==> config.mk <==
export PLATFORM = ihp-sg13g2
export DESIGN_NAME = hamming_decoder_pipe
export DESIGN_NICKNAME = d
export VERILOG_FILES = /design/src/rtl/hamming_decoder_pipe.sv
export SDC_FILE = /design/constraint.sdc
export NUM_CORES = 1
export LEC_CHECK = 0
export ABC_CLOCK_PERIOD_IN_PS = 1500
export BUFFER_PORTS_ARGS = -buffer_cell sg13g2_buf_4
export CORE_MARGIN = 20
export CORE_UTILIZATION = 50
export DETAILED_ROUTE_END_ITERATION = 6
export PLACE_DENSITY = 0.83
export SLEW_MARGIN = 30
export SYNTH_ARGS = -nofsm -noshare
export SYNTH_HDL_FRONTEND = slang
export SYNTH_SLANG_ARGS = --single-unit
==> constraint.sdc <==
create_clock -name clk -period 1.5 [get_ports clk]
set_input_delay 0.15 -clock clk [delete_from_list [all_inputs] [get_ports clk]]
set_output_delay 0.15 -clock clk [all_outputs]
set_load 0.005 [all_outputs]
==> src/rtl/hamming_decoder_pipe.sv <==
// ---------------------------------------------------------------------------
// hamming_decoder_pipe
//   Two-stage streaming Hamming(7,4) single-error-correcting decoder for the
//   receive side of the link. Stage 1 captures the codeword and its syndrome.
//   Stage 2 flips the indicated bit and extracts the four data bits. Both
//   stages stall under output backpressure. Saturating counters track the
//   words delivered and the words that needed correction.
//
// Ports
//   clk            rising-edge clock
//   rst_n          asynchronous active-low reset
//   in_valid       in_code holds a codeword
//   in_ready       decoder can take a codeword this cycle (combinational)
//   in_code[6:0]   {d3,d2,d1,p4,d0,p2,p1}
//   out_valid      out_* fields hold a decoded word
//   out_ready      consumer takes the word this cycle
//   out_data[3:0]  corrected data {d3,d2,d1,d0}
//   out_syndrome   raw syndrome {s4,s2,s1}
//   out_corrected  a single bit was flipped to correct the word
//   clr_count      synchronous clear of both counters
//   word_count     words emitted, saturating
//   corr_count     corrected words emitted, saturating
// ---------------------------------------------------------------------------
module hamming_decoder_pipe #(
  parameter int CNT_W = 16
) (
  input  logic             clk,
  input  logic             rst_n,
  input  logic             in_valid,
  output logic             in_ready,
  input  logic [6:0]       in_code,
  output logic             out_valid,
  input  logic             out_ready,
  output logic [3:0]       out_data,
  output logic [2:0]       out_syndrome,
  output logic             out_corrected,
  input  logic             clr_count,
  output logic [CNT_W-1:0] word_count,
  output logic [CNT_W-1:0] corr_count
);

  localparam logic [CNT_W-1:0] CNT_ONE = CNT_W'(1);
  localparam logic [CNT_W-1:0] CNT_MAX = '1;

  logic       v1;
  logic       v2;
  logic [6:0] code1;
  logic [2:0] syn1;
  logic [2:0] syn_in;
  logic [6:0] flip;
  logic [6:0] fixed_code;
  logic       adv1;
  logic       adv2;
  logic       out_xfer;

  // A stage may advance when it is empty or the stage after it is advancing;
  // the only combinational path through the block is out_ready -> in_ready.
  assign adv2      = !v2 || out_ready;
  assign adv1      = !v1 || adv2;
  assign in_ready  = adv1;
  assign out_valid = v2;
  assign out_xfer  = v2 && out_ready;

  // Each syndrome bit checks the codeword positions whose 1-based index has
  // that bit set, so a nonzero syndrome is the position of the flipped bit.
  assign syn_in = {in_code[3] ^ in_code[4] ^ in_code[5] ^ in_code[6],
                   in_code[1] ^ in_code[2] ^ in_code[5] ^ in_code[6],
                   in_code[0] ^ in_code[2] ^ in_code[4] ^ in_code[6]};

  always_ff @(posedge clk or negedge rst_n) begin
    if (!rst_n) begin
      v1    <= 1'b0;
      code1 <= '0;
      syn1  <= '0;
    end else if (adv1) begin
      v1 <= in_valid;
      if (in_valid) begin
        code1 <= in_code;
        syn1  <= syn_in;
      end
    end
  end

  always_comb begin
    flip = '0;
    if (syn1 != 3'd0) flip[syn1 - 3'd1] = 1'b1;
  end

  assign fixed_code = code1 ^ flip;

  always_ff @(posedge clk or negedge rst_n) begin
    if (!rst_n) begin
      v2            <= 1'b0;
      out_data      <= '0;
      out_syndrome  <= '0;
      out_corrected <= 1'b0;
    end else if (adv2) begin
      v2 <= v1;
      if (v1) begin
        out_data      <= {fixed_code[6], fixed_code[5], fixed_code[4], fixed_code[2]};
        out_syndrome  <= syn1;
        out_corrected <= (syn1 != 3'd0);
      end
    end
  end

  // Clear takes priority over a same-cycle increment; both counters stick
  // at all-ones rather than wrapping.
  always_ff @(posedge clk or negedge rst_n) begin
    if (!rst_n) begin
      word_count <= '0;
      corr_count <= '0;
    end else if (clr_count) begin
      word_count <= '0;
      corr_count <= '0;
    end else if (out_xfer) begin
      if (word_count != CNT_MAX) word_count <= word_count + CNT_ONE;
      if (out_corrected && (corr_count != CNT_MAX)) corr_count <= corr_count + CNT_ONE;
    end
  end

endmodule

== Word level (Yosys, flattened, before mapping) ==
Index checks and enable logic that the tools add are counted.

* ROM bits: 0
* Register bits after elaboration: 52
* Memories: 0
* Latch bits: 0
* RAM bits: 0
* Output and inout bits: 42

* Add/subtract/negate cells: 3
* Reductions and logical operators: 15
* $mul: 0
* Equality and inequality tests: 2
* Mux-type cells: 9
* Divide/modulo/power cells: 0
* Shift-type cells: 0
* Bitwise logic cells: 10
* Order comparisons: 2

{| class="wikitable"
|+ Operators with widths
! cell !! count
|-
| 2-to-1 mux 16 bit || 6
|-
| adder 16 x 1 -> 16 bit (second input constant) || 2
|-
| != test 16 bit (second input constant) || 2
|-
| bitwise XOR 1 bit || 9
|-
| AND reduction 2 bit || 4
|-
| 2-to-1 mux 7 bit || 1
|-
| bitwise XOR 7 bit || 1
|-
| nonzero test 2 bit || 3
|-
| less-than comparator 3 x 4 -> 1 bit (second input constant) || 1
|-
| demux 1 bit (select 3 bit) || 1
|-
| greater-or-equal comparator 3 x 1 -> 1 bit (second input constant) || 1
|-
| logical AND 1 bit || 3
|-
| nonzero test 3 bit || 1
|-
| subtractor 3 x 1 -> 3 bit (second input constant) || 1
|-
| logical NOT 1 bit || 2
|-
| logical OR 1 bit || 2
|-
| 2-to-1 mux 1 bit || 1
|}

== Longest topological paths before layout ==
Gate-level depths: netlist of run 1.

* Depth after elaboration: 7
* Gate-level depth with buffers: 6

== Least setup slack after synthesis of run 1 ==
Ideal clock, no wire load.

* Kind: reg2reg
* Start point: reg word_count[7]
* End point: reg word_count[12]
* Data arrival time: 1.038 ns
* Period minus slack after synthesis: 1.159 ns
* Cell stages (with the launch flop): 5
* Required time: 1.378 ns
* Path slack: 0.341 ns
* Path buffers: 0
* Cells stage by stage: dfrbpq_1 > nand4_1 > nor4_2 > and3_1 > mux2_1

* Word-level cells in the longest chain between the ends: 4

{| class="wikitable"
|+ Ends and longest elaborated chain
! item !! RTL line !! text
|-
| start: declaration || 38 || <nowiki>output logic [CNT_W-1:0] word_count,</nowiki>
|-
| start signal: assignment || 117 || <nowiki>if (word_count != CNT_MAX) word_count <= word_count + CNT_ONE;</nowiki>
|-
| adder 16 x 1 -> 16 bit || 117 ||
|-
| 2-to-1 mux 16 bit || 117 ||
|-
| 2-to-1 mux 16 bit || 116 || <nowiki>end else if (out_xfer) begin</nowiki>
|-
| 2-to-1 mux 16 bit || 113 || <nowiki>end else if (clr_count) begin</nowiki>
|}

Several ways; a longest one is shown, not always the timed one. The select of a mux whose other input is x is not followed.
A chain may end at the register's enable or synchronous reset.

== Final worst setup path of run 1 ==
* Start point: reg corr_count[8]
* End point: reg corr_count[12]

* Word-level cells in the longest chain between the ends: 4

{| class="wikitable"
|+ Ends and longest elaborated chain
! item !! RTL line !! text
|-
| start: declaration || 39 || <nowiki>output logic [CNT_W-1:0] corr_count</nowiki>
|-
| start signal: assignment || 118 || <nowiki>if (out_corrected && (corr_count != CNT_MAX)) corr_count <= corr_count + CNT_ONE;</nowiki>
|-
| adder 16 x 1 -> 16 bit / != test 16 bit (equally long branches) || 118 ||
|-
| 2-to-1 mux 16 bit / logical AND 1 bit (equally long branches) || 118 ||
|-
| 2-to-1 mux 16 bit / nonzero test 2 bit (equally long branches) || -- ||
|-
| 2-to-1 mux 16 bit / AND reduction 2 bit (equally long branches) || -- ||
|}

Several ways; a longest one is shown, not always the timed one. The select of a mux whose other input is x is not followed.

==> run summary, run 1 <==
worst hold path startpoint - in_valid
IO Pins - 54
worst hold margin - 0.06942 ns
Area Overhead vs Synth - 22.78%
Design Power - 2.750 mW
Clk pin slew, worst setup/hold paths - 0.05 ns
RSZ-0062 raised after global routing - no
number of setup violations in the final report - 0
Metal4 WL - 215 um
ys flop type - dfrbpq_1
Chip Width - 134.9 um
Commonest cells post-synth - dfrbpq_1 (49), a21oi_1 (21), o21ai_1 (18)
syn_nets - 264
sequential share of the synthesized area - 53.35%
Root Buffer - buf_4
Clock Latency Late Sink - 0.23 ns
skew final - 0.006076 ns
drt wl/cell - 24.33 um
CP Launch Type - flip-flop
Max VDD drop - 3085 uV
GRT Util Overall - 6.502%
number of antenna violations at the first check in global routing - 0
largest net degree at the start of global routing - 9
crit path kind - reg -> reg
Area contributors post-synth - dfrbpq_1 (53%), mux2_1 (6.0%), a21oi_1 (4.2%)
Fin. Hold Viols - 0
n_taps - 0
full die area - 18190 um2
Hold/Removal Path Class - in -> reg
Critical Path AT - 1.44 ns
CTS resizes - 0
top-area cell type share of the netlist area - 53.35%
R2R cell count - 4
measured slew at the worst slew-check pin - 0.4005 ns
share of layout cells above drive strength 1 - 20.30%
CTS buffer count - 9
fillers - 435
Post-CTS Setup Bufs - 0
synthesized area - 4500 um2
fmax - 0.7549 GHz
Final Cycle Share - 88.32%
GPL Wtd Cong - 0.5058
Yosys top cell by area - dfrbpq_1
post-route cell area - 5525 um2
H-tree Lvls - 3
clock power share - 18.8%
required time of the critical path - 1.62 ns
switching share of power - 16.59%
first-pass GRT wire length - 13.02 mm
Reg area - 2400 um2
internal power - 2.293 mW
reg2reg start - corr_count[8]
chip height - 134.9 um
Slew headroom - 84.03%
CTS tree - done
multi-input logic area - 1990 um2
nets@finish - 342
Final Critical Period - 1.325 ns
status - complete, no violations
max-slew violations - 0
CP Capture Type - flip-flop
final wirelength - 8.149 mm
# DRC - 0
DRT iter0 DRCs - 140
final setup TNS - 0 ns
Buffers on Ports - 53
starting density of the core - 52.45%
CTS Sinks - 49
count leader, synth - dfrbpq_1
mean post-synth cell area - 17.86 um2
hold depth - 2
DR vias - 2036
DP HPWL - 6.519 mm
hold_buf cts - 0
Metal3 WL - 3.652 mm
Syn. warnings - 1
Power Density - 497.7 nW/um2
GR Overflow Total - 0
LEAKAGE - 223.5 nW
wire length on Metal2 - 4.281 mm
Bufs on Longest Clock Path - 2
area of placed instances - 5356 um2
Pre-antenna DRT Iters - 4
Comb pwr share - 10.0%
flops & latches, synth - 49
unique cell type count in the Yosys netlist - 28
vias in the first global route - 2118
Max Cap Viol - 0
Flop pwr share - 71.2%
core area - 8578 um2
CP startpoint - corr_count[8]
post-synthesis cell count - 252
pins over their fanout limit - 0
via/cell ratio - 6.078
Max FO, Critical Path - 8
# diodes - 0
post-route ant nets - 0
Sw Pwr - 0.4563 mW
Site Rows - 24
-- logic make-up (layout without fill, tap and decap cells) --
family | count (synthesis) | in the layout | share of synthesized area (%)
xor gates and xnor gates | 12 | 12 | 3.871
buffers and inverters | 15 | 98 | 2.419
AOI/OAI and AO/OA | 41 | 41 | 8.468
muxes | 15 | 15 | 6.048
DFF | 49 | 49 | 53.35
and+or+nand+nor | 120 | 120 | 25.85
-- path summary, 6_finish.rpt --
kind	to	slack (ns)
min in group asynchronous	word_count[0]	0.12
worst max register to register	corr_count[12]	0.18
max in group asynchronous	code1[4]	0.92
worst min-delay path	v1	0.07
worst max-delay path	corr_count[12]	0.18
worst min register to register	out_data[3]	0.29
-- state kept, by name, indices dropped and copies added (netlist names) --
register       count
code1              4
corr_count        16
out_corrected      1
out_data           4
out_syndrome       3
out_valid          1
syn1               3
v1                 1
word_count        16
-- final cells by class --
| class | count | share of cell area, % |
|---|---|---|
| flip-flops and latches | 49 | 43.45 |
| repair buffers | 73 | 16.58 |
| inverters | 9 | 0.8867 |
| clock inverters | 7 | 0.6897 |
| clock buffers | 9 | 2.365 |
| multi-input cells | 188 | 36.03 |
-- worst max-delay path, cell delays in order, from the launching register on --
cell and delay, ns:
dfrbpq_1 0.24, nand4_1 0.23, nor4_2 0.35, and3_1 0.22
mux2_1 0.16
-- power by group through the flow --
stage               Sequential [mW]  Combinational [mW]  Clock [mW]
finish                         1.96               0.275       0.516
global route                   1.97               0.307       0.577
CTS                            1.96               0.284       0.525
detailed placement             1.98               0.282           0
global placement               1.98               0.277           0
floorplan                      1.97               0.125           0
-- cell usage in the layout, fill, tap and decap left out, drive strengths merged, types with 4 or more instances in the layout --
master and n:
dfrbpq 49, and3 6, mux2 15, nor3 17, inv 16, nor2 17, xnor2 5, xor2 7
a21oi 21, nand3 11, o21ai 18, nand3b 4, and2 8, nor2b 13, nor4 9, nand2 15
nand4 8, buf 82
-- layer usage --
metal	share of wire (%)	vias up	GRT usage, %
Metal1	-	1106	-
Metal3	45	39	9.859
Metal5	0	-	0
Metal2	53	891	16.89
Metal4	2.6	0	0.1581
-- per-stage QoR --
step           util, %  worst slack, ns  cells
2_1_floorplan        -           0.3406    252
3_3_place_gp     62.44           0.2591    319
3_5_place_dp     62.44           0.1749    319
4_1_cts          64.40           0.1592    335
5_1_grt          64.40          0.06141    335
6_report         64.40           0.1753    335
Note: power is estimated with default switching activity, not from simulation.
==> inputs of run 2 (changes only) <==
- PLACE_DENSITY: 0.83 -> 0.73
==> run 2 against run 1 <==
Against the previous run:
- flip-flop and latch count stayed put
- combinational power barely moved
- largest cell class unchanged
- critical path depth did not move
==> run summary, run 2 (synthesis results as in run 1) <==
Chip Width - 134.9 um
via/cell ratio - 6.021
Metal3 WL - 3.717 mm
most frequent cells in the layout - buf_4 (62), dfrbpq_1 (49), a21oi_1 (21)
max-slew violations - 0
CTS tree - done
largest net degree at the start of global routing - 9
core area - 8578 um2
Site Rows - 24
Flop pwr share - 71.3%
chip height - 134.9 um
IO Pins - 54
post-route ant nets - 0
Comb pwr share - 10.0%
Design Power - 2.753 mW
final setup TNS - 0 ns
CP Capture Type - flip-flop
share of layout cells above drive strength 1 - 20.60%
Power Density - 498.1 nW/um2
Metal4 WL - 163 um
Max Cap Viol - 0
full die area - 18190 um2
Bufs on Longest Clock Path - 2
H-tree Lvls - 3
crit path kind - reg -> reg
GR Overflow Total - 0
CP peak stage delay - 0.36 ns
post-route cell area - 5527 um2
GPL Wtd Cong - 0.4956
CTS Sinks - 49
Root Buffer - buf_4
Hold/Removal Path Class - in -> reg
RSZ-0062 raised after global routing - no
Clk pin slew, worst setup/hold paths - 0.05 ns
pins over their fanout limit - 0
n_taps - 0
# diodes - 0
commonest non-fill, non-tap cell in the layout - buf_4
drt wl/cell - 24.58 um
DP HPWL - 6.552 mm
status - complete, no violations
required time of the critical path - 1.62 ns
GRT Util Overall - 6.610%
hold_buf cts - 0
CP Launch Type - flip-flop
switching share of power - 16.66%
DRT iter0 DRCs - 109
Max FO, Critical Path - 6
fmax - 0.7665 GHz
clock power share - 18.7%
internal power - 2.294 mW
fillers - 449
Fin. Hold Viols - 0
CTS resizes - 0
placed instance count - 319
wire length on Metal2 - 4.354 mm
nets@finish - 342
LEAKAGE - 220.0 nW
number of setup violations in the final report - 0
Buffers on Ports - 53
Max VDD drop - 3786 uV
skew final - 0.002790 ns
Post-CTS Setup Bufs - 0
Final Non-Filler Cells - 335
measured slew at the worst slew-check pin - 0.3968 ns
final wirelength - 8.235 mm
area of placed instances - 5358 um2
number of antenna violations at the first check in global routing - 0
Final Cycle Share - 86.98%
Reg area - 2400 um2
Slew headroom - 84.18%
Sw Pwr - 0.4587 mW
Worst path slowest cell - nand4_1
Final Critical Period - 1.305 ns
Core Util, Final - 64.42%
biggest regs - corr_count x16, word_count x16
Area Overhead vs Synth - 22.82%
vias in the first global route - 2080
crit-path cells - nand4_1 > nor4_2 > and3_1 > mux2_1
starting density of the core - 52.45%
# DRC - 0
first-pass GRT wire length - 13.15 mm
Pre-antenna DRT Iters - 4
DR vias - 2017
Clock Latency Late Sink - 0.23 ns
multi-input logic area - 1990 um2
Critical Path AT - 1.42 ns
CTS buffer count - 9
run 2: cell types whose count changed in the layout (fill, tap and decap cells not counted):
cell | before | now
buf_1 | 19 | 18
buf_2 | 1 | 2
run 2: power by group through the flow:
stage	registers (mW)	logic [mW]	clock network, mW
2_1_floorplan	1.97	0.125	0
3_3_place_gp	1.98	0.279	0
3_5_place_dp	1.99	0.282	0
4_1_cts	1.96	0.283	0.530
5_1_grt	1.97	0.305	0.588
6_report	1.96	0.277	0.514
run 2: final timing paths:
| kind | cells past startpoint | slack [ns] | end | from |
|---|---|---|---|---|
| worst max-delay path | 4 | 0.20 | word_count[12] | word_count[1] |
| worst min-delay path | 2 | 0.08 | v1 | in_valid |
| worst max register to register | 4 | 0.20 | word_count[12] | word_count[1] |
| worst min register to register | 2 | 0.30 | out_data[3] | out_data[3] |
| max in group asynchronous | 3 | 0.92 | word_count[14] | rst_n |
| min in group asynchronous | 1 | 0.12 | corr_count[11] | rst_n |
run 2: stage by stage:
stage                     hold slack [ns]  worst slack [ns]
after floorplan                    0.2468            0.3406
after global placement             0.2777            0.2349
after detailed placement           0.2866            0.2095
after CTS                         0.06998            0.2005
after global routing              0.05252           0.08499
final                             0.07985            0.1953
run 2: layout make-up:
type                    count  area share, %
flip-flops and latches     49          43.43
multi-input cells         188          36.01
repair buffers             73          16.61
clock buffers               9          2.364
inverters                   9         0.8864
clock inverters             7         0.6894
run 2: layer usage:
metal	part of all wire, %	up-vias	GRT usage (%)
Metal5	0	-	0
Metal4	2.0	0	0
Metal3	45	30	10.36
Metal2	53	889	16.89
Metal1	-	1098	-
run 2: worst max-delay path, delay by kind of cell, from the launching register on:
family | cells | cell delay [ns]
flops | 1 | 0.23
mux | 1 | 0.16
simple gates | 3 | 0.81
==> inputs of run 3 (changes only) <==
- ABC_AREA: default -> 1
- CAP_MARGIN: default -> 10
- HOLD_SLACK_MARGIN: default -> 0.15
- PLACE_DENSITY: 0.73 -> 0.72
==> run 3 against run 2 <==
Against the previous run:
- the run now ends with setup timing unresolved
- sequential power grew 3%
- utilization rose by 4.7 points
- critical path depth is 12 higher
- clock-buffer cell count unchanged
- die area rose by 4.9%
- synthesized cell count is 30% higher
- worst setup slack worse by 0.29 ns
- register-to-register slack worse by 0.29 ns
- power increased by 11%
- combinational power increased by 86%
- flip-flop and latch count unchanged
- largest power group unchanged
- highest routed layer unchanged
==> run summary, run 3 <==
status - finished, violations left
violations in the final reports - setup timing
cell mode on critical path - nand2_2
number of setup violations in the final report - 30
CP Launch Type - flip-flop
slack of the critical path - -0.09899 ns
Max FO, Critical Path - 8
crit-path cells - nand2_2 > nor2_2 > nand2_2 > nor2b_2 > nand2_2 > nor2b_2 > nand2_2 > nor2b_2 > nand3_1 > nor3_2 > nand3_1 > nand2_2 > nand2_2 > buf_8 > nand2_2 > nand2_1
Clock Latency Late Sink - 0.23 ns
Bufs on Longest Clock Path - 2
Metal3 WL - 4.058 mm
synthesized area - 4814 um2
first-pass GRT wire length - 14.95 mm
Root Buffer - buf_4
reg2reg start - corr_count[1]
complex-gate fraction of the synthesized area - 5.126%
largest net degree at the start of global routing - 9
worst hold margin - 0.1779 ns
DRT iter0 DRCs - 139
Fin. Hold Viols - 0
Reg area - 2410 um2
syn_nets - 340
ys flop type - dfrbpq_1
Simple-Gate Fraction of Synth Area - 33.13%
final setup TNS - -1.766 ns
Site Rows - 25
largest family of logic cells by synthesized area - simple AND/OR/NAND/NOR gates
Max VDD drop - 3837 uV
nets@finish - 461
sequential share of the synthesized area - 49.87%
CTS buffer count - 9
required time of the critical path - 1.62 ns
starting density of the core - 52.02%
Yosys top cell by area - dfrbpq_1
proportion of synthesized area in mux cells - 0.3769%
Design Power - 3.059 mW
multi-input logic area - 2157 um2
most frequent cells in the layout - buf_4 (63), nand2_1 (53), buf_1 (50)
post-route ant nets - 0
n_taps - 0
Area contributors post-synth - dfrbpq_1 (50%), nand2_1 (11%), nand3_1 (6.6%)
commonest non-fill, non-tap cell in the layout - buf_4
Clk pin slew, worst setup/hold paths - 0.05 ns
measured slew at the worst slew-check pin - 0.2329 ns
fillers - 464
flops & latches, synth - 49
core area - 9253 um2
Final Non-Filler Cells - 454
pins over their fanout limit - 0
Chip Width - 138.1 um
top-area cell type share of the netlist area - 49.87%
Buffers on Ports - 53
Commonest cells post-synth - nand2_1 (74), dfrbpq_1 (49), inv_1 (36)
# DRC - 0
Pre-antenna DRT Iters - 4
Syn. warnings - 1
Hold/Removal Path Class - in -> reg
crit path kind - reg -> reg
GR Overflow Total - 0
Critical Path AT - 1.72 ns
LEAKAGE - 220.6 nW
CTS Sinks - 49
Worst path slowest cell - dfrbpq_2
skew final - 0.004176 ns
mean post-synth cell area - 14.68 um2
Final Critical Period - 1.599 ns
count leader, synth - nand2_1
DP HPWL - 7.228 mm
vias in the first global route - 2391
CP startpoint - corr_count[1]
wire length on Metal2 - 5.281 mm
GPL Wtd Cong - 0.5161
Final Cycle Share - 106.6%
post-synthesis cell count - 328
# diodes - 0
number of antenna violations at the first check in global routing - 0
unique cell type count in the Yosys netlist - 24
via/cell ratio - 5.434
Metal4 WL - 121 um
fmax - 0.6254 GHz
final wirelength - 9.461 mm
CP peak stage delay - 0.20 ns
placed instance count - 417
chip height - 138.1 um
Max Cap Viol - 0
worst hold path startpoint - in_valid
share of layout cells above drive strength 1 - 28.19%
biggest regs - corr_count x16, word_count x16
CP Capture Type - flip-flop
full die area - 19080 um2
Slew headroom - 90.71%
XOR/XNOR Fraction of Synth Area - 3.619%
CTS tree - done
DR vias - 2467
max-slew violations - 0
IO Pins - 54
drt wl/cell - 20.84 um
Area Overhead vs Synth - 32.79%
RSZ-0062 raised after global routing - yes
H-tree Lvls - 3
Power Density - 478.5 nW/um2
GRT Util Overall - 6.790%
-- run 3: cell count changes after synthesis, moves of 7 or more --
cell	change
nand2_1	+59
inv_1	+27
nand3_1	+24
nor2_1	+18
mux2_1	-14
nor2b_1	-10
nand2_2	+9
a21oi_1	-8
and2_1	-7
xnor2_1	+7
xor2_1	-7
-- run 3: through the flow --
step	setup WS, ns	instance area (um2)	utilization, %
3_3_place_gp	-0.001838	5812	62.80
6_report	-0.09899	6392	69.08
3_5_place_dp	-0.04104	5812	62.80
2_1_floorplan	-0.05975	4824	-
4_1_cts	-0.06511	6198	66.98
5_1_grt	-0.2320	6392	69.08
-- run 3: timing repair --
| item | in CTS | in global routing |
|---|---|---|
| setup buffers | 7 | 9 |
| endpoints found under the hold margin | 9 | 0 |
| cloned | 0 | 0 |
| endpoints found under the setup margin | 28 | 32 |
| hold buffers | 7 | 0 |
| pin swaps | 2 | 9 |
| resized for setup | 10 | 31 |
-- run 3: layer usage --
layer	vias to the layer above	global-route usage [%]	part of all wire, %
Metal1	1342	-	-
Metal4	0	0	1.3
Metal2	1099	17.66	56
Metal3	26	10.41	43
Metal5	-	0	0
-- run 3: critical path, delay by kind of cell (launching register included) --
family        cells  cell delay, ns
buf+inv           1            0.12
flops             1            0.20
simple gates     15            1.18
-- run 3: layout make-up --
class                   instances  share of cell area [%]
multi-input cells             230                   33.75
clock buffers                   9                   2.044
repair buffers                122                   22.65
clock inverters                 7                  0.5961
inverters                      37                   3.264
flip-flops and latches         49                   37.70
-- run 3: where the power goes --
part	internal (mW)	total [mW]	switching, mW
Sequential	1.95	2.02	0.0653
Combinational	0.272	0.515	0.243
Clock	0.235	0.528	0.292
-- run 3: worst paths after layout --
path / endpoint / slack, ns / cells after the start
min in group asynchronous: corr_count[6] / 0.49 / 2
min: v1 / 0.18 / 3
min reg2reg: out_data[2] / 0.30 / 2
max reg2reg: corr_count[5] / -0.1 / 16
max in group asynchronous: word_count[0] / 0.52 / 4
max: corr_count[5] / -0.1 / 16
-- run 3: cell families after synthesis --
family,after synthesis
AOI/OAI and AO/OA,27
xor gates and xnor gates,12
buffers and inverters,49
DFF,49
muxes,1
and+or+nand+nor,190
